The PDK used here is IHP SG13G2 with a modified .lib file: the timing, capacitance and power values were changed, while the .lef, .gds and wire RC files are unchanged. All results below are for the modified .lib, and differ from what the original PDK gives.

File: config.mk
export PLATFORM = ihp-sg13g2
export DESIGN_NAME = hssi_mb_cmd_engine_flat
export DESIGN_NICKNAME = d
export VERILOG_FILES = /design/src/rtl/hssi_mb_cmd_engine_if.sv /design/src/rtl/hssi_mb_cmd_engine.sv /design/src/flat_wrapper.sv
export SDC_FILE = /design/constraint.sdc
export NUM_CORES = 1
export LEC_CHECK = 0
export ABC_AREA = 0
export BUFFER_PORTS_ARGS = -buffer_cell sg13g2_buf_2
export CORE_UTILIZATION = 35
export CTS_CLUSTER_DIAMETER = 200
export CTS_CLUSTER_SIZE = 5
export DETAILED_ROUTE_END_ITERATION = 12
export GPL_TIMING_DRIVEN = 0
export HOLD_SLACK_MARGIN = 0.06
export LIB_FILES = /design/modified/sg13g2_stdcell_typ_1p20V_25C.lib
export PLACE_DENSITY_LB_ADDON = 0.3
export SLEW_MARGIN = 20
export SYNTH_ARGS = -nofsm -noshare
export SYNTH_HDL_FRONTEND = slang
export SYNTH_SLANG_ARGS = --single-unit
File: constraint.sdc
create_clock -name clk -period 3.1 [get_ports clk]
set_input_delay 0 -clock clk [delete_from_list [all_inputs] [get_ports clk]]
set_output_delay 0 -clock clk [all_outputs]
set_load 0.005 [all_outputs]
File: src/rtl/hssi_mb_cmd_engine_if.sv
// Bus bundle for the HSSI mailbox command engine.
//   csr_*  : host CSR window (one-cycle write/read strobes, registered read response)
//   tc_*   : indirect req/ack bus to NUM_PORTS traffic controllers
// master : host / traffic-controller side (drives strobes and acks)
// slave  : the command engine
interface hssi_mb_cmd_engine_if #(
  parameter int unsigned NUM_PORTS = 8,
  parameter int unsigned ADDR_W    = 16,
  parameter int unsigned DATA_W    = 32
);
  logic                          csr_wr;
  logic                          csr_rd;
  logic [3:0]                    csr_addr;
  logic [31:0]                   csr_wdata;
  logic [31:0]                   csr_rdata;
  logic                          csr_rvalid;
  logic [NUM_PORTS-1:0]          tc_req;
  logic                          tc_wr;
  logic [ADDR_W-1:0]             tc_addr;
  logic [DATA_W-1:0]             tc_wdata;
  logic [NUM_PORTS-1:0]          tc_ack;
  logic [NUM_PORTS*DATA_W-1:0]   tc_rdata;

  modport master (
    output csr_wr, csr_rd, csr_addr, csr_wdata, tc_ack, tc_rdata,
    input  csr_rdata, csr_rvalid, tc_req, tc_wr, tc_addr, tc_wdata
  );

  modport slave (
    input  csr_wr, csr_rd, csr_addr, csr_wdata, tc_ack, tc_rdata,
    output csr_rdata, csr_rvalid, tc_req, tc_wr, tc_addr, tc_wdata
  );
endinterface

File: src/rtl/hssi_mb_cmd_engine.sv
// Multi-port mailbox command engine.
// The host fills ADDRESS/WRDATA and writes CMD; the engine issues one indirect read or
// write to the selected traffic-controller port, waits for its ack (or times out) and
// reports sticky status in CMD.
// Ports:
//   clk  : single clock
//   rst  : synchronous active-high reset
//   bus  : hssi_mb_cmd_engine_if.slave (CSR window + tc req/ack bus)
// CSR map: 0x0 CMD (wr: [1:0] op, [11:8] port; rd: busy/done/timeout/bad_port/overrun,
//          [11:8] last port), 0x4 ADDRESS, 0x8 RDDATA (ro), 0xC WRDATA.
module hssi_mb_cmd_engine #(
  parameter int unsigned NUM_PORTS   = 8,
  parameter int unsigned ADDR_W      = 16,
  parameter int unsigned DATA_W      = 32,
  parameter int unsigned TIMEOUT_CYC = 1024
) (
  input logic                 clk,
  input logic                 rst,
  hssi_mb_cmd_engine_if.slave bus
);

  localparam logic StIdle = 1'b0;
  localparam logic StReq  = 1'b1;

  localparam int unsigned     TimerW    = $clog2(TIMEOUT_CYC);
  localparam logic [TimerW-1:0] TimerLast = TimerW'(TIMEOUT_CYC - 1);

  logic              state_q, state_d;
  logic [TimerW-1:0] timer_q, timer_d;
  logic [ADDR_W-1:0] addr_q, addr_d;
  logic [DATA_W-1:0] wrdata_q, wrdata_d;
  logic [DATA_W-1:0] rddata_q, rddata_d;
  logic [ADDR_W-1:0] tc_addr_q, tc_addr_d;
  logic [DATA_W-1:0] tc_wdata_q, tc_wdata_d;
  logic              tc_wr_q, tc_wr_d;
  // Last accepted port; doubles as the in-flight port since busy CMD writes are dropped.
  logic [3:0]        port_q, port_d;
  logic              done_q, done_d;
  logic              timeout_q, timeout_d;
  logic              bad_port_q, bad_port_d;
  logic              overrun_q, overrun_d;
  logic              rvalid_q, rvalid_d;
  logic [31:0]       rdata_q, rdata_d;

  logic              wr_cmd, wr_addr, wr_wdata;
  logic [1:0]        cmd_op;
  logic [3:0]        cmd_port;
  logic              cmd_xfer, port_ok;
  logic [NUM_PORTS-1:0] req_vec;
  logic [DATA_W-1:0] ack_data;
  logic              ack_hit;
  logic [31:0]       status;
  logic              unused_wdata;

  assign wr_cmd   = bus.csr_wr && (bus.csr_addr == 4'h0);
  assign wr_addr  = bus.csr_wr && (bus.csr_addr == 4'h4);
  assign wr_wdata = bus.csr_wr && (bus.csr_addr == 4'hC);

  assign cmd_op   = bus.csr_wdata[1:0];
  assign cmd_port = bus.csr_wdata[11:8];
  assign cmd_xfer = (cmd_op == 2'd1) || (cmd_op == 2'd2);
  assign port_ok  = 32'(cmd_port) < NUM_PORTS;

  // Only some CMD bits are meaningful; the rest are don't-care on write.
  assign unused_wdata = ^bus.csr_wdata;

  // One-hot request and the matching read-data slice, built with constant indices so the
  // 4-bit port field never has to index a narrower vector.
  always_comb begin
    req_vec  = '0;
    ack_data = '0;
    for (int p = 0; p < int'(NUM_PORTS); p++) begin
      if ((state_q == StReq) && (port_q == 4'(p))) begin
        req_vec[p] = 1'b1;
        ack_data   = bus.tc_rdata[p*DATA_W +: DATA_W];
      end
    end
  end

  // Acks on non-selected ports, or any ack while idle, fall out of this mask.
  assign ack_hit = |(req_vec & bus.tc_ack);

  always_comb begin
    status       = '0;
    status[0]    = (state_q == StReq);
    status[1]    = done_q;
    status[2]    = timeout_q;
    status[3]    = bad_port_q;
    status[4]    = overrun_q;
    status[11:8] = port_q;
  end

  // Next-state logic for the transaction FSM and status.
  always_comb begin
    state_d    = state_q;
    timer_d    = timer_q;
    tc_addr_d  = tc_addr_q;
    tc_wdata_d = tc_wdata_q;
    tc_wr_d    = tc_wr_q;
    port_d     = port_q;
    done_d     = done_q;
    timeout_d  = timeout_q;
    bad_port_d = bad_port_q;
    overrun_d  = overrun_q;
    rddata_d   = rddata_q;

    if (state_q == StIdle) begin
      if (wr_cmd) begin
        done_d     = 1'b0;
        timeout_d  = 1'b0;
        bad_port_d = 1'b0;
        overrun_d  = 1'b0;
        port_d     = cmd_port;
        if (cmd_xfer) begin
          if (port_ok) begin
            state_d    = StReq;
            timer_d    = '0;
            tc_addr_d  = addr_q;
            tc_wdata_d = wrdata_q;
            tc_wr_d    = (cmd_op == 2'd2);
          end else begin
            done_d     = 1'b1;
            bad_port_d = 1'b1;
          end
        end
      end
    end else begin
      if (wr_cmd) begin
        overrun_d = 1'b1;
      end
      // Ack takes priority over a timeout landing in the same cycle.
      if (ack_hit) begin
        state_d = StIdle;
        done_d  = 1'b1;
        if (!tc_wr_q) begin
          rddata_d = ack_data;
        end
      end else if (timer_q == TimerLast) begin
        state_d   = StIdle;
        done_d    = 1'b1;
        timeout_d = 1'b1;
        rddata_d  = '1;
      end else begin
        timer_d = timer_q + 1'b1;
      end
    end
  end

  // Host-visible registers and the registered read response (sees pre-write values).
  always_comb begin
    addr_d   = wr_addr ? bus.csr_wdata[ADDR_W-1:0] : addr_q;
    wrdata_d = wr_wdata ? bus.csr_wdata[DATA_W-1:0] : wrdata_q;
    rvalid_d = bus.csr_rd;
    rdata_d  = '0;
    if (bus.csr_rd) begin
      case (bus.csr_addr)
        4'h0:    rdata_d = status;
        4'h4:    rdata_d = 32'(addr_q);
        4'h8:    rdata_d = 32'(rddata_q);
        4'hC:    rdata_d = 32'(wrdata_q);
        default: rdata_d = '0;
      endcase
    end
  end

  always_ff @(posedge clk) begin
    if (rst) begin
      state_q    <= StIdle;
      timer_q    <= '0;
      addr_q     <= '0;
      wrdata_q   <= '0;
      rddata_q   <= '0;
      tc_addr_q  <= '0;
      tc_wdata_q <= '0;
      tc_wr_q    <= 1'b0;
      port_q     <= '0;
      done_q     <= 1'b0;
      timeout_q  <= 1'b0;
      bad_port_q <= 1'b0;
      overrun_q  <= 1'b0;
      rvalid_q   <= 1'b0;
      rdata_q    <= '0;
    end else begin
      state_q    <= state_d;
      timer_q    <= timer_d;
      addr_q     <= addr_d;
      wrdata_q   <= wrdata_d;
      rddata_q   <= rddata_d;
      tc_addr_q  <= tc_addr_d;
      tc_wdata_q <= tc_wdata_d;
      tc_wr_q    <= tc_wr_d;
      port_q     <= port_d;
      done_q     <= done_d;
      timeout_q  <= timeout_d;
      bad_port_q <= bad_port_d;
      overrun_q  <= overrun_d;
      rvalid_q   <= rvalid_d;
      rdata_q    <= rdata_d;
    end
  end

  assign bus.tc_req     = req_vec;
  assign bus.tc_wr      = tc_wr_q;
  assign bus.tc_addr    = tc_addr_q;
  assign bus.tc_wdata   = tc_wdata_q;
  assign bus.csr_rvalid = rvalid_q;
  assign bus.csr_rdata  = rdata_q;

endmodule

File: src/flat_wrapper.sv
// flat-port wrapper written by rule: the top's interface ports become plain ports
module hssi_mb_cmd_engine_flat 
#(
  parameter int unsigned NUM_PORTS   = 8,
  parameter int unsigned ADDR_W      = 16,
  parameter int unsigned DATA_W      = 32,
  parameter int unsigned TIMEOUT_CYC = 1024
)
  (clk, rst, bus_csr_wr, bus_csr_rd, bus_csr_addr, bus_csr_wdata, bus_tc_ack, bus_tc_rdata, bus_csr_rdata, bus_csr_rvalid, bus_tc_req, bus_tc_wr, bus_tc_addr, bus_tc_wdata);
  hssi_mb_cmd_engine_if #(.NUM_PORTS(NUM_PORTS), .ADDR_W(ADDR_W), .DATA_W(DATA_W)) bus_i ();
  input logic clk;
  input logic rst;
  input wire logic [$bits(bus_i.csr_wr)-1:0] bus_csr_wr;
  input wire logic [$bits(bus_i.csr_rd)-1:0] bus_csr_rd;
  input wire logic [$bits(bus_i.csr_addr)-1:0] bus_csr_addr;
  input wire logic [$bits(bus_i.csr_wdata)-1:0] bus_csr_wdata;
  input wire logic [$bits(bus_i.tc_ack)-1:0] bus_tc_ack;
  input wire logic [$bits(bus_i.tc_rdata)-1:0] bus_tc_rdata;
  output wire logic [$bits(bus_i.csr_rdata)-1:0] bus_csr_rdata;
  output wire logic [$bits(bus_i.csr_rvalid)-1:0] bus_csr_rvalid;
  output wire logic [$bits(bus_i.tc_req)-1:0] bus_tc_req;
  output wire logic [$bits(bus_i.tc_wr)-1:0] bus_tc_wr;
  output wire logic [$bits(bus_i.tc_addr)-1:0] bus_tc_addr;
  output wire logic [$bits(bus_i.tc_wdata)-1:0] bus_tc_wdata;
  assign bus_i.csr_wr = bus_csr_wr;
  assign bus_i.csr_rd = bus_csr_rd;
  assign bus_i.csr_addr = bus_csr_addr;
  assign bus_i.csr_wdata = bus_csr_wdata;
  assign bus_i.tc_ack = bus_tc_ack;
  assign bus_i.tc_rdata = bus_tc_rdata;
  assign bus_csr_rdata = bus_i.csr_rdata;
  assign bus_csr_rvalid = bus_i.csr_rvalid;
  assign bus_tc_req = bus_i.tc_req;
  assign bus_tc_wr = bus_i.tc_wr;
  assign bus_tc_addr = bus_i.tc_addr;
  assign bus_tc_wdata = bus_i.tc_wdata;
  hssi_mb_cmd_engine #(.NUM_PORTS(NUM_PORTS), .ADDR_W(ADDR_W), .DATA_W(DATA_W), .TIMEOUT_CYC(TIMEOUT_CYC)) u_core (.clk(clk), .rst(rst), .bus(bus_i));
endmodule
File: ihp-sg13g2_excerpts/config.mk
# Some lines of ihp-sg13g2/config.mk
# The design's config.mk overrides what is set with ?=.
export DONT_USE_CELLS += \
sg13g2_lgcp_1 \
sg13g2_sighold \
sg13g2_slgcp_1 \
sg13g2_dfrbp_2
export IO_PLACER_V ?= Metal2
export IO_PLACER_H ?= Metal3
export CORE_MARGIN ?= 17.5
export PLACE_DENSITY ?= 0.65
export MIN_ROUTING_LAYER    ?= Metal2
export MAX_ROUTING_LAYER    ?= Metal5
File: ihp-sg13g2_excerpts/tech.lef
# Some lines of ihp-sg13g2/lef/sg13g2_tech.lef
LAYER Metal1
  TYPE ROUTING ;
  DIRECTION HORIZONTAL ;
  PITCH 0.42 ;
  WIDTH 0.16 ;
END Metal1
LAYER Metal2
  TYPE ROUTING ;
  DIRECTION VERTICAL ;
  PITCH 0.48 ;
  WIDTH 0.20 ;
END Metal2
LAYER Metal3
  TYPE ROUTING ;
  DIRECTION HORIZONTAL ;
  PITCH 0.42 ;
  WIDTH 0.20 ;
END Metal3
LAYER Metal4
  TYPE ROUTING ;
  DIRECTION VERTICAL ;
  PITCH 0.48 ;
  WIDTH 0.20 ;
END Metal4
LAYER Metal5
  TYPE ROUTING ;
  DIRECTION HORIZONTAL ;
  PITCH 0.42 ;
  WIDTH 0.20 ;
END Metal5
# Some lines of ihp-sg13g2/lef/sg13g2_stdcell.lef
SITE CoreSite
  CLASS CORE ;
  SIZE 0.48 BY 3.78 ;
END CoreSite
File: ihp-sg13g2_excerpts/setRC.tcl
# Some lines of ihp-sg13g2/setRC.tcl
# Resistance in kohm and capacitance in pF, per um of wire. Final timing uses extracted values instead.
set_layer_rc -layer Metal2 -resistance 2.53519E-03 -capacitance 1.69121E-04
set_layer_rc -layer Metal3 -resistance 1.54329E-03 -capacitance 1.82832E-04
set_layer_rc -layer Metal4 -resistance 6.31424E-04 -capacitance 1.66454E-04
set_layer_rc -layer Metal5 -resistance 6.84051E-04 -capacitance 8.57431E-05
set_wire_rc -signal -resistance 2.07259E-03 -capacitance 1.73072E-04
set_wire_rc -clock -resistance 2.48603E-03 -capacitance 1.44812E-04
File: ihp-sg13g2_excerpts/modified/cells.lib
/* modified .lib (not the original values) */
/* Excerpt of the modified library that the flow read. It holds, for a selection of cell families,
   the type with the most total area after synthesis of the first run. It also covers part of the
   worst setup path after synthesis of the first run. Some of that path's arcs have their delay
   table, with only the index points near the path's slews and loads. Of an arc's conditions, only
   those that set its delay on the path are kept. The other tables are samples, cut to their first
   index points. Everything else is left out. */
/* /design/modified/sg13g2_stdcell_typ_1p20V_25C.lib (modified) */
library (sg13g2_stdcell_typ_1p20V_25C) {
  delay_model : table_lookup;
  capacitive_load_unit (1,pf);
  leakage_power_unit : "1pW";
  time_unit : "1ns";
  voltage_unit : "1V";
  nom_voltage : 1.2;
  power_lut_template (POWER_7x7ds1) {
    variable_1 : input_transition_time;
    variable_2 : total_output_net_capacitance;
  }
  lu_table_template (TIMING_DELAY_7x7ds1) {
    variable_1 : input_net_transition;
    variable_2 : total_output_net_capacitance;
  }
  power_lut_template (passive_POWER_7x1ds1) {
    variable_1 : input_transition_time;
  }
  cell (sg13g2_a21oi_1) {
    area : 9.072;
    cell_leakage_power : 54.949;
    pin (Y) {
      direction : "output";
      function : "!((A1*A2)+B1)";
    }
    pin (A1) {
      direction : "input";
      capacitance : 0.00355643;
    }
    pin (A2) {
      direction : "input";
      capacitance : 0.0035984;
    }
    pin (B1) {
      direction : "input";
      capacitance : 0.00339638;
    }
  }
  cell (sg13g2_a221oi_1) {
    area : 14.5152;
    pin (Y) {
      direction : "output";
      function : "!((A1*A2)+(B1*B2)+C1)";
      timing () {
        related_pin : "A2";
        timing_sense : negative_unate;
        timing_type : combinational;
        when : "(A1 * !B1 * !B2 * !C1)";
        cell_fall (TIMING_DELAY_7x7ds1) {
          index_1 ("0.0186, 0.0966");
          index_2 ("0.001, 0.0234");
          values ( \
            "0.0513384, 0.144443", \
            "0.0822059, 0.179175" \
          );
        }
      }
    }
    pin (A1) {
      direction : "input";
      capacitance : 0.00350053;
    }
    pin (A2) {
      direction : "input";
      capacitance : 0.00354291;
    }
    pin (B1) {
      direction : "input";
      capacitance : 0.00345095;
    }
    pin (B2) {
      direction : "input";
      capacitance : 0.0035643;
    }
    pin (C1) {
      direction : "input";
      capacitance : 0.00336996;
    }
  }
  cell (sg13g2_and4_1) {
    area : 14.5152;
    cell_leakage_power : 101.779;
    pin (X) {
      direction : "output";
      function : "(A*B*C*D)";
      timing () {
        related_pin : "A";
        timing_sense : positive_unate;
        timing_type : combinational;
        cell_rise (TIMING_DELAY_7x7ds1) {
          index_1 ("0.0186, 0.0966");
          index_2 ("0.001, 0.0234, 0.039");
          values ( \
            "0.114921, 0.198617, 0.24464", \
            "0.145299, 0.229687, 0.275629" \
          );
        }
      }
    }
    pin (A) {
      direction : "input";
      capacitance : 0.00289112;
    }
    pin (B) {
      direction : "input";
      capacitance : 0.00304486;
    }
    pin (C) {
      direction : "input";
      capacitance : 0.00303925;
    }
    pin (D) {
      direction : "input";
      capacitance : 0.00304896;
    }
  }
  cell (sg13g2_buf_1) {
    area : 7.2576;
    cell_leakage_power : 101.492;
    pin (X) {
      direction : "output";
      function : "A";
    }
    pin (A) {
      direction : "input";
      capacitance : 0.00258026;
    }
  }
  cell (sg13g2_buf_4) {
    area : 14.5152;
    pin (X) {
      direction : "output";
      function : "A";
      timing () {
        related_pin : "A";
        timing_sense : positive_unate;
        timing_type : combinational;
        cell_rise (TIMING_DELAY_7x7ds1) {
          index_1 ("0.0966, 0.174");
          index_2 ("0.001, 0.0936, 0.156");
          values ( \
            "0.146331, 0.24616, 0.303091", \
            "0.18469, 0.287734, 0.344445" \
          );
        }
      }
    }
    pin (A) {
      direction : "input";
      capacitance : 0.00422045;
    }
  }
  cell (sg13g2_dfrbpq_1) {
    area : 48.9888;
    cell_leakage_power : 362.466;
    pin (Q) {
      direction : "output";
      function : "IQ";
      timing () {
        related_pin : "CLK";
        timing_sense : non_unate;
        timing_type : rising_edge;
        cell_rise (TIMING_DELAY_7x7ds1) {
          index_1 ("0.0186, 0.0966, 0.174");
          index_2 ("0.001, 0.0234, 0.039");
          values ( \
            "0.223526, 0.316825, 0.378767", \
            "0.277253, 0.371374, 0.433482", \
            "0.313959, 0.407907, 0.47" \
          );
        }
      }
    }
    pin (CLK) {
      direction : "input";
      capacitance : 0.00243732;
      internal_power () {
        rise_power (passive_POWER_7x1ds1) {
          index_1 ("0.0186, 0.0966, 0.174");
          values ( \
            "0.0115991, 0.0111935, 0.0112212" \
          );
        }
      }
    }
    pin (D) {
      direction : "input";
      capacitance : 0.00124927;
    }
    pin (RESET_B) {
      direction : "input";
      capacitance : 0.00447626;
    }
    ff (IQ,IQN) {
      clear : "RESET_B'";
      clocked_on : "CLK";
      next_state : "D";
    }
  }
  cell (sg13g2_inv_1) {
    area : 5.4432;
    cell_leakage_power : 54.8128;
    pin (Y) {
      direction : "output";
      function : "!(A)";
      timing () {
        related_pin : "A";
        timing_sense : negative_unate;
        timing_type : combinational;
        cell_rise (TIMING_DELAY_7x7ds1) {
          index_1 ("0.0186, 0.0966");
          index_2 ("0.001, 0.0234, 0.039");
          values ( \
            "0.0248833, 0.102725, 0.155046", \
            "0.0481984, 0.154129, 0.208534" \
          );
        }
      }
    }
    pin (A) {
      direction : "input";
      capacitance : 0.00381371;
    }
  }
  cell (sg13g2_mux2_1) {
    area : 18.144;
    cell_leakage_power : 110.853;
    pin (X) {
      direction : "output";
      function : "(!S*A0)+(S*A1)";
      timing () {
        related_pin : "A0";
        timing_sense : positive_unate;
        timing_type : combinational;
        cell_rise (TIMING_DELAY_7x7ds1) {
          index_1 ("0.0186, 0.0966, 0.174");
          index_2 ("0.001, 0.0234, 0.039");
          values ( \
            "0.0777625, 0.147273, 0.190965", \
            "0.112718, 0.182556, 0.226343", \
            "0.136505, 0.207222, 0.25115" \
          );
        }
      }
      internal_power () {
        related_pin : "S";
        rise_power (POWER_7x7ds1) {
          index_1 ("0.0186, 0.0966, 0.174");
          index_2 ("0.001, 0.0234, 0.039");
          values ( \
            "0.00626297, 0.00652559, 0.00654456", \
            "0.00619995, 0.00644924, 0.00648954", \
            "0.00617842, 0.00637886, 0.00642137" \
          );
        }
      }
    }
    pin (A0) {
      direction : "input";
      capacitance : 0.00375374;
    }
    pin (A1) {
      direction : "input";
      capacitance : 0.00389422;
    }
    pin (S) {
      direction : "input";
      capacitance : 0.00681792;
    }
  }
  cell (sg13g2_nand2_1) {
    area : 7.2576;
    cell_leakage_power : 43.8726;
    pin (Y) {
      direction : "output";
      function : "!(A*B)";
      internal_power () {
        related_pin : "B";
        rise_power (POWER_7x7ds1) {
          index_1 ("0.0186, 0.0966, 0.174");
          index_2 ("0.001, 0.0234, 0.039");
          values ( \
            "0.00203324, 0.00218702, 0.0021613", \
            "0.00187423, 0.00204513, 0.00205055", \
            "0.00199549, 0.00198085, 0.00201953" \
          );
        }
      }
    }
    pin (A) {
      direction : "input";
      capacitance : 0.00294365;
    }
    pin (B) {
      direction : "input";
      capacitance : 0.00303768;
    }
  }
  cell (sg13g2_nand3b_1) {
    area : 12.7008;
    pin (Y) {
      direction : "output";
      function : "!(!A_N*B*C)";
      timing () {
        related_pin : "C";
        timing_sense : negative_unate;
        timing_type : combinational;
        cell_fall (TIMING_DELAY_7x7ds1) {
          index_1 ("0.0186, 0.0966, 0.174");
          index_2 ("0.001, 0.0234");
          values ( \
            "0.0524042, 0.170791", \
            "0.0741429, 0.197447", \
            "0.0886791, 0.220134" \
          );
        }
      }
    }
    pin (A_N) {
      direction : "input";
      capacitance : 0.00226701;
    }
    pin (B) {
      direction : "input";
      capacitance : 0.00303255;
    }
    pin (C) {
      direction : "input";
      capacitance : 0.00304964;
    }
  }
  cell (sg13g2_nor2_1) {
    area : 7.2576;
    cell_leakage_power : 45.6079;
    pin (Y) {
      direction : "output";
      function : "!(A+B)";
    }
    pin (A) {
      direction : "input";
      capacitance : 0.0026758;
    }
    pin (B) {
      direction : "input";
      capacitance : 0.00256877;
    }
  }
  cell (sg13g2_nor3_2) {
    area : 16.3296;
    pin (Y) {
      direction : "output";
      function : "!(A+B+C)";
      timing () {
        related_pin : "C";
        timing_sense : negative_unate;
        timing_type : combinational;
        cell_rise (TIMING_DELAY_7x7ds1) {
          index_1 ("0.0186, 0.0966");
          index_2 ("0.001, 0.0468");
          values ( \
            "0.0365753, 0.200286", \
            "0.0549266, 0.223443" \
          );
        }
        cell_fall (TIMING_DELAY_7x7ds1) {
          index_1 ("0.0186, 0.0966");
          index_2 ("0.001, 0.0468, 0.078");
          values ( \
            "0.0173135, 0.0592807, 0.0865935", \
            "0.0342785, 0.0959542, 0.125516" \
          );
        }
      }
    }
    pin (A) {
      direction : "input";
      capacitance : 0.00506853;
    }
    pin (B) {
      direction : "input";
      capacitance : 0.00506158;
    }
    pin (C) {
      direction : "input";
      capacitance : 0.00490323;
    }
  }
  cell (sg13g2_o21ai_1) {
    area : 9.072;
    cell_leakage_power : 54.4552;
    pin (Y) {
      direction : "output";
      function : "!((A1+A2)*B1)";
      timing () {
        related_pin : "A2";
        timing_sense : negative_unate;
        timing_type : combinational;
        cell_rise (TIMING_DELAY_7x7ds1) {
          index_1 ("0.0186, 0.0966");
          index_2 ("0.001, 0.0234, 0.039");
          values ( \
            "0.0807076, 0.298582, 0.446756", \
            "0.121298, 0.347749, 0.496408" \
          );
        }
      }
    }
    pin (A1) {
      direction : "input";
      capacitance : 0.00333783;
    }
    pin (A2) {
      direction : "input";
      capacitance : 0.00330719;
    }
    pin (B1) {
      direction : "input";
      capacitance : 0.00317753;
    }
  }
  cell (sg13g2_or2_1) {
    area : 9.072;
    cell_leakage_power : 103.406;
    pin (X) {
      direction : "output";
      function : "(A+B)";
      timing () {
        related_pin : "A";
        timing_sense : positive_unate;
        timing_type : combinational;
        cell_rise (TIMING_DELAY_7x7ds1) {
          index_1 ("0.0186, 0.0966, 0.174");
          index_2 ("0.001, 0.0234");
          values ( \
            "0.049039, 0.106437", \
            "0.0813714, 0.139224", \
            "0.102222, 0.160832" \
          );
        }
      }
    }
    pin (A) {
      direction : "input";
      capacitance : 0.00316;
    }
    pin (B) {
      direction : "input";
      capacitance : 0.00294031;
    }
  }
  cell (sg13g2_tiehi) {
    area : 7.2576;
    cell_leakage_power : 54.0015;
    pin (L_HI) {
      direction : "output";
      function : "1";
    }
  }
  cell (sg13g2_xor2_1) {
    area : 14.5152;
    cell_leakage_power : 127.524;
    pin (X) {
      direction : "output";
      function : "(A^B)";
      timing () {
        related_pin : "A";
        timing_sense : non_unate;
        timing_type : combinational;
        cell_rise (TIMING_DELAY_7x7ds1) {
          index_1 ("0.0186, 0.0966, 0.174");
          index_2 ("0.001, 0.0234");
          values ( \
            "0.0599007, 0.19448", \
            "0.0890864, 0.228242", \
            "0.106947, 0.256663" \
          );
        }
      }
    }
    pin (A) {
      direction : "input";
      capacitance : 0.00540055;
    }
    pin (B) {
      direction : "input";
      capacitance : 0.00482747;
    }
  }
}
The following results are with the modified .lib, not the original.
Word-level counts from Yosys, hierarchy flattened
Cells that the tools add are included.
- register bits after elaboration: 181
- input bits: 304
- logic and storage cells: 107
- $add $sub $neg: 1
- magnitude comparators: 1
- equal/unequal tests: 18
- muxes and demuxes: 43
- bitwise gates (word level): 3
- reductions and logical operators: 26
- operator list (operator ; count):
    $mux W32 ; 11
    $pmux W32 S4 ; 1
    $mux W10 ; 6
    $mux W1 ; 25
    $eq A4 B3 Y1 const B ; 5
    $logic_and A1 B1 Y1 ; 11
    $add A10 B1 Y10 const B ; 1
    $eq A10 B10 Y1 const B ; 1
    $and A8 B8 Y8 ; 1
    $eq A4 B2 Y1 const B ; 2
    $eq A4 B4 Y1 const B ; 2
    $logic_not A4 Y1 ; 2
    $ne A2 B2 Y1 const B ; 4
    $reduce_bool A2 Y1 ; 4
    $reduce_or A8 Y1 ; 1
    $reduce_and A3 Y1 ; 2
    $reduce_and A5 Y1 ; 1
    $eq A4 B1 Y1 const B ; 1
    $lt A4 B4 Y1 const B ; 1
    $reduce_and A2 Y1 ; 2
    $reduce_and A4 Y1 ; 1
    $ne A3 B3 Y1 const B ; 1
    $eq A2 B1 Y1 const B ; 1
    $eq A2 B2 Y1 const B ; 1
    other kinds (3) ; 4

Logic depth before layout (Yosys ltp)
Gate-level depths: netlist of the first run.
- word-level depth: 12
- mapped depth: 11

Least setup slack after synthesis of the first run
Ideal clock, no wire load.
- kind: reg2reg
- from: reg u_core.port_q[0]
- to: reg u_core.rddata_q[10]
- library setup time: 192 ps
- arrival time: 1408 ps
- path slack: 1501 ps
- cell stages (with the launch flop): 12
- buffers on the path: 5
- path through: dfrbpq_1 buf_8 nand3b_1 nor3_2 buf_8 a21o_2 buf_8 nor3_2 o21ai_1 buf_4 buf_8 a221oi_1
- cells in the longest elaborated chain, start to end: 12
- elaborated cells on any way between the ends: 39
- classes of those cells: eq/ne (8); mux (18); bitwise (1); reduce/logical (12)
- RTL lines (element ; line ; text):
    from (decl) ; hssi_mb_cmd_engine.sv:37 ; logic [3:0] port_q, port_d;
    from (signal assigned) ; hssi_mb_cmd_engine.sv:192 ; port_q <= port_d;
    $logic_not A4 Y1 ; hssi_mb_cmd_engine.sv:73 ; if ((state_q == StReq) && (port_q == 4'(p))) begin
    $logic_and A1 B1 Y1 ; hssi_mb_cmd_engine.sv:73 ;
    $mux W32 (8 in series) ; hssi_mb_cmd_engine.sv:73 ;
    $mux W32 ; hssi_mb_cmd_engine.sv:135 ; if (!tc_wr_q) begin
    $mux W32 ; hssi_mb_cmd_engine.sv:132 ; if (ack_hit) begin
    to (signal assigned) ; hssi_mb_cmd_engine.sv:188 ; rddata_q <= rddata_d;
    to (decl) ; hssi_mb_cmd_engine.sv:32 ; logic [DATA_W-1:0] rddata_q, rddata_d;
Parallel ways exist; a longest one is shown, timed or not. The select of a mux whose other input is x is not followed.
A chain may end at the register's enable or synchronous reset.

Worst setup path in the final report of the first run
- from: reg u_core.port_q[1]
- to: reg u_core.rddata_q[25]
Same word-level chain as after synthesis.

Use of the excerpt's cells after synthesis of the first run
- cells by type (cell ; count ; area (um2)):
    dfrbpq_1 ; 181 ; 8867.0
    nand2_1 ; 283 ; 2053.9
    mux2_1 ; 69 ; 1251.9
    a21oi_1 ; 132 ; 1197.5
    a221oi_1 ; 33 ; 479.0
    and4_1 ; 32 ; 464.5
    buf_1 ; 64 ; 464.5
    inv_1 ; 43 ; 234.1
    nor2_1 ; 26 ; 188.7
    buf_4 ; 5 ; 72.6
    nand3b_1 ; 5 ; 63.5
    nor3_2 ; 3 ; 49.0
    o21ai_1 ; 3 ; 27.2
    or2_1 ; 2 ; 18.1
    xor2_1 ; 1 ; 14.5
    tiehi ; 1 ; 7.3
    types not in the excerpt (18) ; 208 ; 2283.8
    all cells ; 1091 ; 17737.1

Cell delays on the worst setup path before layout of the first run
Ideal clock, no wire load.
- kind: reg2reg
- launch clock arrival: 0.0000 ns
- arcs (cell ; arc ; edge in and out ; slew at the input (ns) ; load capacitance (pF) ; arc delay (ns)):
    dfrbpq_1 ; CLK to Q ; rise to rise ; 0.0000 ; 0.0099 ; 0.2478
    buf_8 ; A to X ; rise to rise ; 0.0735 ; 0.0344 ; 0.1244
    nand3b_1 ; C to Y ; rise to fall ; 0.0427 ; 0.0073 ; 0.0926
    nor3_2 ; C to Y ; fall to rise ; 0.0803 ; 0.0099 ; 0.0838
    buf_8 ; A to X ; rise to rise ; 0.0838 ; 0.0298 ; 0.1286
    a21o_2 ; A2 to X ; rise to rise ; 0.0405 ; 0.0099 ; 0.1067
    buf_8 ; A to X ; rise to rise ; 0.0359 ; 0.0258 ; 0.0962
    nor3_2 ; C to Y ; rise to fall ; 0.0352 ; 0.0067 ; 0.0266
    o21ai_1 ; A2 to Y ; fall to rise ; 0.0278 ; 0.0044 ; 0.1187
    buf_4 ; A to X ; rise to rise ; 0.1152 ; 0.0370 ; 0.1946
    buf_8 ; A to X ; rise to rise ; 0.0734 ; 0.0360 ; 0.1251
    a221oi_1 ; A2 to Y ; rise to fall ; 0.0437 ; 0.0013 ; 0.0623
- arrival time: 1.4076 ns
- required time: 2.9084 ns
- path slack: 1.5008 ns

The following results are with the modified .lib, not the original.
==> metrics, run 1 <==
hold path start=bus_csr_wdata[24]; setup violators final=0; Crit Path Category=register to register; ys flop type=dfrbpq_1; post-synthesis cell type count=34; Metal3 routed WL=28000 µm; Die H=260 µm; most frequent cells in the layout=422 x buf_2, 283 x nand2_1, 181 x dfrbpq_1, 181 x tiehi, 155 x buf_1; die area=67700 µm²; clock sinks=181; placement row count=59; share of cells above drive strength 1=25.7%; Worst Hold Depth=4; clock power share=36.9%; Root Driver=buf_8; Sw Share=16.0%; initial DRC count=655; R2R depth=12; first-pass GRT wire length=87000 µm; Final Cell Area=26600 µm²; worst reg2reg setup slack=0.21 ns; worst vdd ir=21.0 mV; LEAKAGE=1.47 µW; Tmin final=2.89 ns; CTS tree=done; nature of the critical path startpoint=register; IO Port Bufs=391; Mapped Cells=1091; initial antenna violation count=0; failing checks=fanout limit; Netlist Area Pre-Place=17700 µm²; sequential cell area fraction in the yosys report=50.0%; Slew HR=83.4%; max-cap violations=0; worst-margin pin slew=0.417 ns; fin. max-slew vios=0; Starting Density=35.4%; drt drc=0; RSZ-0062 raised after global routing=no; antenna violation net count after detailed routing=0; Sw Pwr=924 µW; postcts setup bufs=0; Pwr Density=217 nW/µm²; tap cells=0; Final period util=93.1%; DP Wirelength=49100 µm; area of the multi-input gates=7640 µm²; GRT Total Usage=11.4%; CP Data Arrival Time=3.22 ns; worst min path class=primary input to register; Placer Congestion=0.653; Via density=5.65; fmax=347 MHz; Metal4 WL=3100 µm; fillers=2824; Crit Path Max Fanout=8; outcome=finished, violations left; WL Metal2=28500 µm; Reg area=8870 µm²; setup TNS=0 ns; Hold Violations, Final=0; Synth Area per Inst=16.3 µm²; commonest non-fill, non-tap cell in the layout=buf_2; routed len/inst=31.1 µm; cell internal pwr=4870 µW; number of global-route vias before repair=11500; I/O pin count=394; grt ovf=0; core box area=50100 µm²; Cell Area, Placed=23200 µm²; n_diodes=0; max-fanout violation count=1; latest clock arrival within the worst-skew pair=0.55 ns; Comb power frac=5.6%; largest net degree at the start of global routing=17; CTS clock-pin slew for the worst setup and hold paths=0.03 ns; aggregate routed wire length=59600 µm; Critical Path Start=u_core.port_q[1]; Layout Nets=2213; CTS Buffer Depth=3; Hold Slack=0.164 ns; Area Overhead vs Synth=50.2%; number of H-tree levels=5; Die X-Extent=260 µm; Flop pwr share=57.5%; Reg-to-Reg Start=u_core.port_q[1]; Pre-antenna DRT Iters=6; CTS Buf Count=49; Req. time, crit path=3.43 ns; Clock Skews=0.0225 ns; via count=10800; yosys warns=1; CP endpoint kind=register; #FFs+latches synth=181
layer usage:
metal / track usage (%) / share of wire [%]
Metal4: 0.566 / 5.2
Metal3: 19.0 / 47
Metal5: 0 / 0.010
Metal2: 26.7 / 48
cell type report:
type                       count  area share (%)
clock buffer                  60            5.95
tie                          181            4.93
timing repair buffer         587            22.6
multi-input combinational    760            28.7
inverter                      43           0.879
buffer                       106            3.71
sequential                   181            33.3
Yosys cell counts, types with 5 or more instances:
cell type / n / area, µm²
buf_1: 64 / 464
a22oi_1: 109 / 1180
nor3_1: 11 / 99.8
nand2b_1: 7 / 63.5
nand3b_1: 5 / 63.5
and4_1: 32 / 464
buf_8: 8 / 189
a21oi_1: 132 / 1200
nand3_1: 8 / 72.6
inv_1: 43 / 234
nand4_1: 7 / 76.2
nor4_1: 6 / 65.3
nor2_1: 26 / 189
and2_1: 8 / 72.6
dfrbpq_1: 181 / 8870
mux2_1: 69 / 1250
buf_2: 29 / 263
a221oi_1: 33 / 479
nand2_1: 283 / 2050
buf_4: 5 / 72.6
worst max-delay path, stage by stage, from the launching register on:
cell           delay, ns
dfrbpq_1            0.28
buf_8               0.13
buf_4               0.13
buf_1               0.30
nand2_1             0.12
nor2_1              0.06
buf_1               0.25
buf_2               0.24
buf_1               0.33
a22oi_1             0.12
and4_1              0.11
dlygate4sd3_1       0.50
a221oi_1            0.11
sequential cells by signal, summed over array words and instances (netlist names):
signal,cells
u_core.rddata_q,32
u_core.timeout_q,1
u_core.bus.csr_rvalid,1
u_core.state_q,1
u_core.bus.tc_addr,16
u_core.overrun_q,1
u_core.addr_q,16
u_core.bus.csr_rdata,32
u_core.port_q,4
u_core.bus.tc_wr,1
u_core.bus.tc_wdata,32
u_core.bad_port_q,1
u_core.done_q,1
u_core.timer_q,10
u_core.wrdata_q,32
path summary, 6_finish.rpt:
check | endpoint
worst min-delay path | u_core.wrdata_q[24]
worst max-delay path | u_core.rddata_q[25]
worst max register to register | u_core.rddata_q[25]
worst min register to register | u_core.timeout_q
power by group through the flow:
stage	sequential [µW]	combinational (µW)	clock [µW]
after global routing	3330	349	2270
after floorplan	3370	89.3	0
final	3330	323	2140
after global placement	3370	240	0
after detailed placement	3370	254	0
after CTS	3330	313	2170
kinds of logic after synthesis:
kind of cell / after synthesis / share of synthesized area [%]
compound gates: 283 / 16.7
xor+xnor: 1 / 0.0818
buf+inv: 149 / 6.89
flops: 181 / 50.0
mux: 69 / 7.06
other cells: 1 / 0.0409
simple gates: 407 / 19.2
stage by stage:
step	cells	total power [µW]	worst slack [ns]	util, %
global route	1918	5950	0.00811	53.2
finish	1918	5790	0.214	53.2
floorplan	1271	3460	1.50	-
CTS	1918	5810	0.229	53.2
detailed placement	1744	3620	0.575	46.3
global placement	1662	3610	1.17	45.1
repair_timing:
action	in CTS	in global routing
setup endpoints to repair	0	4
resized for setup	0	2
hold buffers	114	0
hold endpoints to repair	109	0
Power figures use the tool's default switching activity.
==> run 2: changes to the inputs <==
- PLACE_DENSITY_LB_ADDON: 0.3 -> default
The following results are with the modified .lib, not the original.
==> metrics, run 2 (synthesis gave the netlist of run 1 again) <==
Final WS setup=0.167 ns; total power=5780 µW; CP endpoint kind=register; CTS Buffer Depth=3; CTS Buf Count=49; worst vdd ir=7.04 mV; Final period util=94.6%; grt ovf=0; initial DRC count=687; fillers=2862; Hold Violations, Final=0; Comb power frac=5.5%; tap cells=0; fin. max-slew vios=0; CTS clock-pin slew for the worst setup and hold paths=0.04 ns; worst reg2reg setup slack=0.17 ns; max-cap violations=0; Layout Nets=2208; I/O pin count=394; LEAKAGE=1.47 µW; Reg-to-Reg Start=u_core.port_q[1]; Die X-Extent=260 µm; Area Overhead vs Synth=49.7%; worst slack at placement=0.604 ns; IO Port Bufs=391; Clock Skews=0.00752 ns; Req. time, crit path=3.43 ns; drt drc=0; DP Wirelength=48800 µm; Sw Pwr=914 µW; RSZ-0062 raised after global routing=no; area of the multi-input gates=7640 µm²; Slew HR=83.1%; max-fanout violation count=1; Pwr Density=218 nW/µm²; number of global-route vias before repair=11300; clock sinks=181; number of H-tree levels=5; die area=67700 µm²; worst min path class=primary input to register; nature of the critical path startpoint=register; Crit Path Category=register to register; initial antenna violation count=0; latest clock arrival within the worst-skew pair=0.54 ns; Hold Slack=0.170 ns; first-pass GRT wire length=84800 µm; postcts setup bufs=0; Reg area=8870 µm²; setup TNS=0 ns; aggregate routed wire length=58800 µm; routed len/inst=30.7 µm; hold path start=bus_csr_wdata[18]; failing checks=fanout limit; antenna violation net count after detailed routing=0; Starting Density=35.4%; Flop pwr share=57.6%; share of cells above drive strength 1=25.6%; outcome=finished, violations left; Root Driver=buf_8; Die H=260 µm; most frequent cells in the layout=420 x buf_2, 283 x nand2_1, 181 x dfrbpq_1, 181 x tiehi, 157 x buf_1; commonest non-fill, non-tap cell in the layout=buf_2; Crit Path Max Fanout=8; Tmin final=2.93 ns; n_diodes=0; largest net degree at the start of global routing=17; Sw Share=15.8%; Critical Path Start=u_core.port_q[1]; GRT Total Usage=11.1%; CTS tree=done; placement row count=59; setup violators final=0; worst-margin pin slew=0.424 ns; via count=10800; CP Data Arrival Time=3.27 ns; Via density=5.65; cell internal pwr=4870 µW; Pre-antenna DRT Iters=5; fmax=341 MHz; clock power share=36.9%; Placer Congestion=0.644; core box area=50100 µm²
## run 2: cell count changes in the layout (fill, tap and decap cells not counted), sizes merged
cell | before | now
dlygate4sd3 | 114 | 109
## run 2: worst paths after layout
check	end	depth (start not counted)
max	u_core.rddata_q[24]	10
min reg2reg	u_core.bus.tc_wdata[5]	2
min	u_core.wrdata_q[18]	4
max reg2reg	u_core.rddata_q[24]	10
## run 2: timing repair
action / CTS / global route
hold buffers: 109 / 0
gates resized for setup: 0 / 0
endpoints found under the hold margin: 108 / 0
## run 2: final cells by class
| class | count | share of cell area (%) |
|---|---|---|
| Buffer | 106 | 3.72 |
| Inverter | 43 | 0.881 |
| Multi-Input combinational cell | 760 | 28.8 |
| Clock buffer | 60 | 5.97 |
| Sequential cell | 181 | 33.4 |
| Tie cell | 181 | 4.95 |
| Timing Repair Buffer | 582 | 22.3 |
## run 2: power by group through the flow
stage               Sequential (µW)  Combinational [µW]  Clock (µW)
global placement               3370                 239           0
CTS                            3330                 311        2150
floorplan                      3370                89.3           0
global route                   3330                 345        2260
detailed placement             3370                 254           0
finish                         3330                 319        2130
## run 2: worst max-delay path, stage by stage (launching register included)
cell and delay, ns:
dfrbpq_1 0.28, buf_8 0.13, buf_4 0.13, buf_1 0.33, buf_1 0.33, buf_1 0.40
mux2_1 0.24, a22oi_1 0.12, and4_1 0.19, dlygate4sd3_1 0.50, a221oi_1 0.08
## run 2: metrics by stage
stage | util (%) | area (µm²) | cells
after floorplan | - | 19000 | 1271
after global placement | 45.1 | 22600 | 1662
after detailed placement | 46.3 | 23200 | 1743
after CTS | 53.0 | 26500 | 1912
after global routing | 53.0 | 26600 | 1913
final | 53.0 | 26600 | 1913
## run 2: per-layer routing
layer   vias up  track usage, %  wire (µm)  share of wire (%)
Metal5        -               0          0                  0
Metal4        0           0.528       2730                4.6
Metal3      335            18.3      27400                 47
Metal2     5026            26.3      28600                 49
Metal1     5444               -          -                  -
==> run 3: changes to the inputs <==
- PLACE_DENSITY_LB_ADDON: default -> 0.15
The following results are with the modified .lib, not the original.
==> metrics, run 3 (synthesis gave the netlist of run 1 again) <==
via count=10700; worst-path cell chain=buf_8 > buf_1 > nand3b_1 > nor3_2 > buf_8 > buf_1 > buf_2 > nand2_1 > and4_1 > dlygate4sd3_1 > a221oi_1 > dlygate4sd3_1; postcts setup bufs=0; Metal3 routed WL=28900 µm; Placer Congestion=0.664; worst slack at placement=0.584 ns; RSZ-0062 raised after global routing=no; worst vdd ir=9.31 mV; Crit Path Max Fanout=8; outcome=finished, violations left; failing checks=fanout limit; initial antenna violation count=0; core box area=50100 µm²; grt ovf=0; Pre-antenna DRT Iters=4; fin. max-slew vios=0; Req. time, crit path=3.46 ns; die area=67700 µm²; Bufs and invs on worst path=7; setup violators final=0; placement row count=59; most frequent cells in the layout=423 x buf_2, 283 x nand2_1, 181 x dfrbpq_1, 181 x tiehi, 154 x buf_1; worst min path class=primary input to register; Area Overhead vs Synth=50.8%; Sw Share=15.9%; Flop pwr share=57.5%; GRT Total Usage=11.5%; Critical-path top delay cell=dlygate4sd3_1; Post-Layout Cell Count=1925; DP Wirelength=50200 µm; Core Util, Final=53.4%; Layout Nets=2220; tap cells=0; Hold Violations, Final=0; routed len/inst=31.3 µm; max-fanout violation count=1; Comb power frac=5.6%; Slew HR=83.5%; Max stage delay on crit path=0.52 ns; Final WS setup=0.179 ns; Sw Pwr=922 µW; Pwr Density=217 nW/µm²; WL Metal2=29400 µm; Root Driver=buf_8; I/O pin count=394; largest net degree at the start of global routing=17; first-pass GRT wire length=87400 µm; Metal4 WL=2010 µm; family with the most delay on the worst path=buffers and inverters; Tmin final=2.92 ns; nature of the critical path startpoint=register; LEAKAGE=1.45 µW; Crit Path Category=register to register; Die H=260 µm; max-cap violations=0; latest clock arrival within the worst-skew pair=0.53 ns; CTS Buffer Depth=3; Die X-Extent=260 µm; Final period util=94.2%; aggregate routed wire length=60300 µm; number of global-route vias before repair=11300; CP Data Arrival Time=3.28 ns; commonest non-fill, non-tap cell in the layout=buf_2; placed cells=1743; number of H-tree levels=5; share of cells above drive strength 1=25.6%; cell internal pwr=4870 µW; CTS tree=done; initial DRC count=580; Hold Slack=0.179 ns; clock power share=36.9%; CTS clock-pin slew for the worst setup and hold paths=0.04 ns; clock sinks=181; fmax=342 MHz; Starting Density=35.4%; CP endpoint kind=register; antenna violation net count after detailed routing=0; IO Port Bufs=391; CTS Buf Count=49; Via density=5.54; setup TNS=0 ns; n_diodes=0; worst-margin pin slew=0.413 ns; Clock Skews=0.00995 ns; drt drc=0
==> run 3: path summary, 6_finish.rpt <==
check                                       start                  end  slack, ns  cells after the start
worst max-delay path             u_core.port_q[0]   u_core.rddata_q[1]       0.18                     12
worst min-delay path            bus_csr_wdata[28]  u_core.wrdata_q[28]       0.18                      4
worst max register to register   u_core.port_q[0]   u_core.rddata_q[1]       0.18                     12
worst min register to register  u_core.timer_q[9]    u_core.timer_q[9]       0.37                      2
==> run 3: per-layer routing <==
layer	vias to the layer above	global-route usage [%]	share of wire, %
Metal5	-	0	0.080
Metal4	4	0.0382	3.3
Metal3	281	19.6	48
Metal2	4917	27.2	49
Metal1	5468	-	-
==> run 3: power by group through the flow <==
stage               clock, µW  sequential [µW]  combinational [µW]
detailed placement          0             3370                 256
global route             2260             3330                 355
finish                   2140             3330                 327
global placement            0             3370                 243
CTS                      2160             3330                 319
floorplan                   0             3370                89.3
==> run 3: final cells by class <==
| cell class | count | area (µm²) |
|---|---|---|
| Buffer | 106 | 989 |
| Clock buffer | 60 | 1580 |
| Fill cell | 2903 | 23300 |
| Inverter | 43 | 234 |
| Multi-Input combinational cell | 760 | 7640 |
| Sequential cell | 181 | 8870 |
| Tie cell | 181 | 1310 |
| Timing Repair Buffer | 594 | 6120 |
==> run 3: metrics by stage <==
step / area [µm²] / power, µW
2_1_floorplan: 19000 / 3460
6_report: 26800 / 5790
5_1_grt: 26800 / 5940
3_3_place_gp: 22600 / 3610
3_5_place_dp: 23200 / 3620
4_1_cts: 26700 / 5810
==> run 3: tightest hold or removal path, cell delays in order <==
cell,delay [ns]
dlygate4sd3_1,0.47
buf_2,0.11
nand2_1,0.03
a21oi_1,0.04
==> run 3: repair_timing <==
item	CTS	global route
hold buffers	121	0
endpoints found under the hold margin	109	0
resized for setup	0	3
setup endpoints to repair	0	3
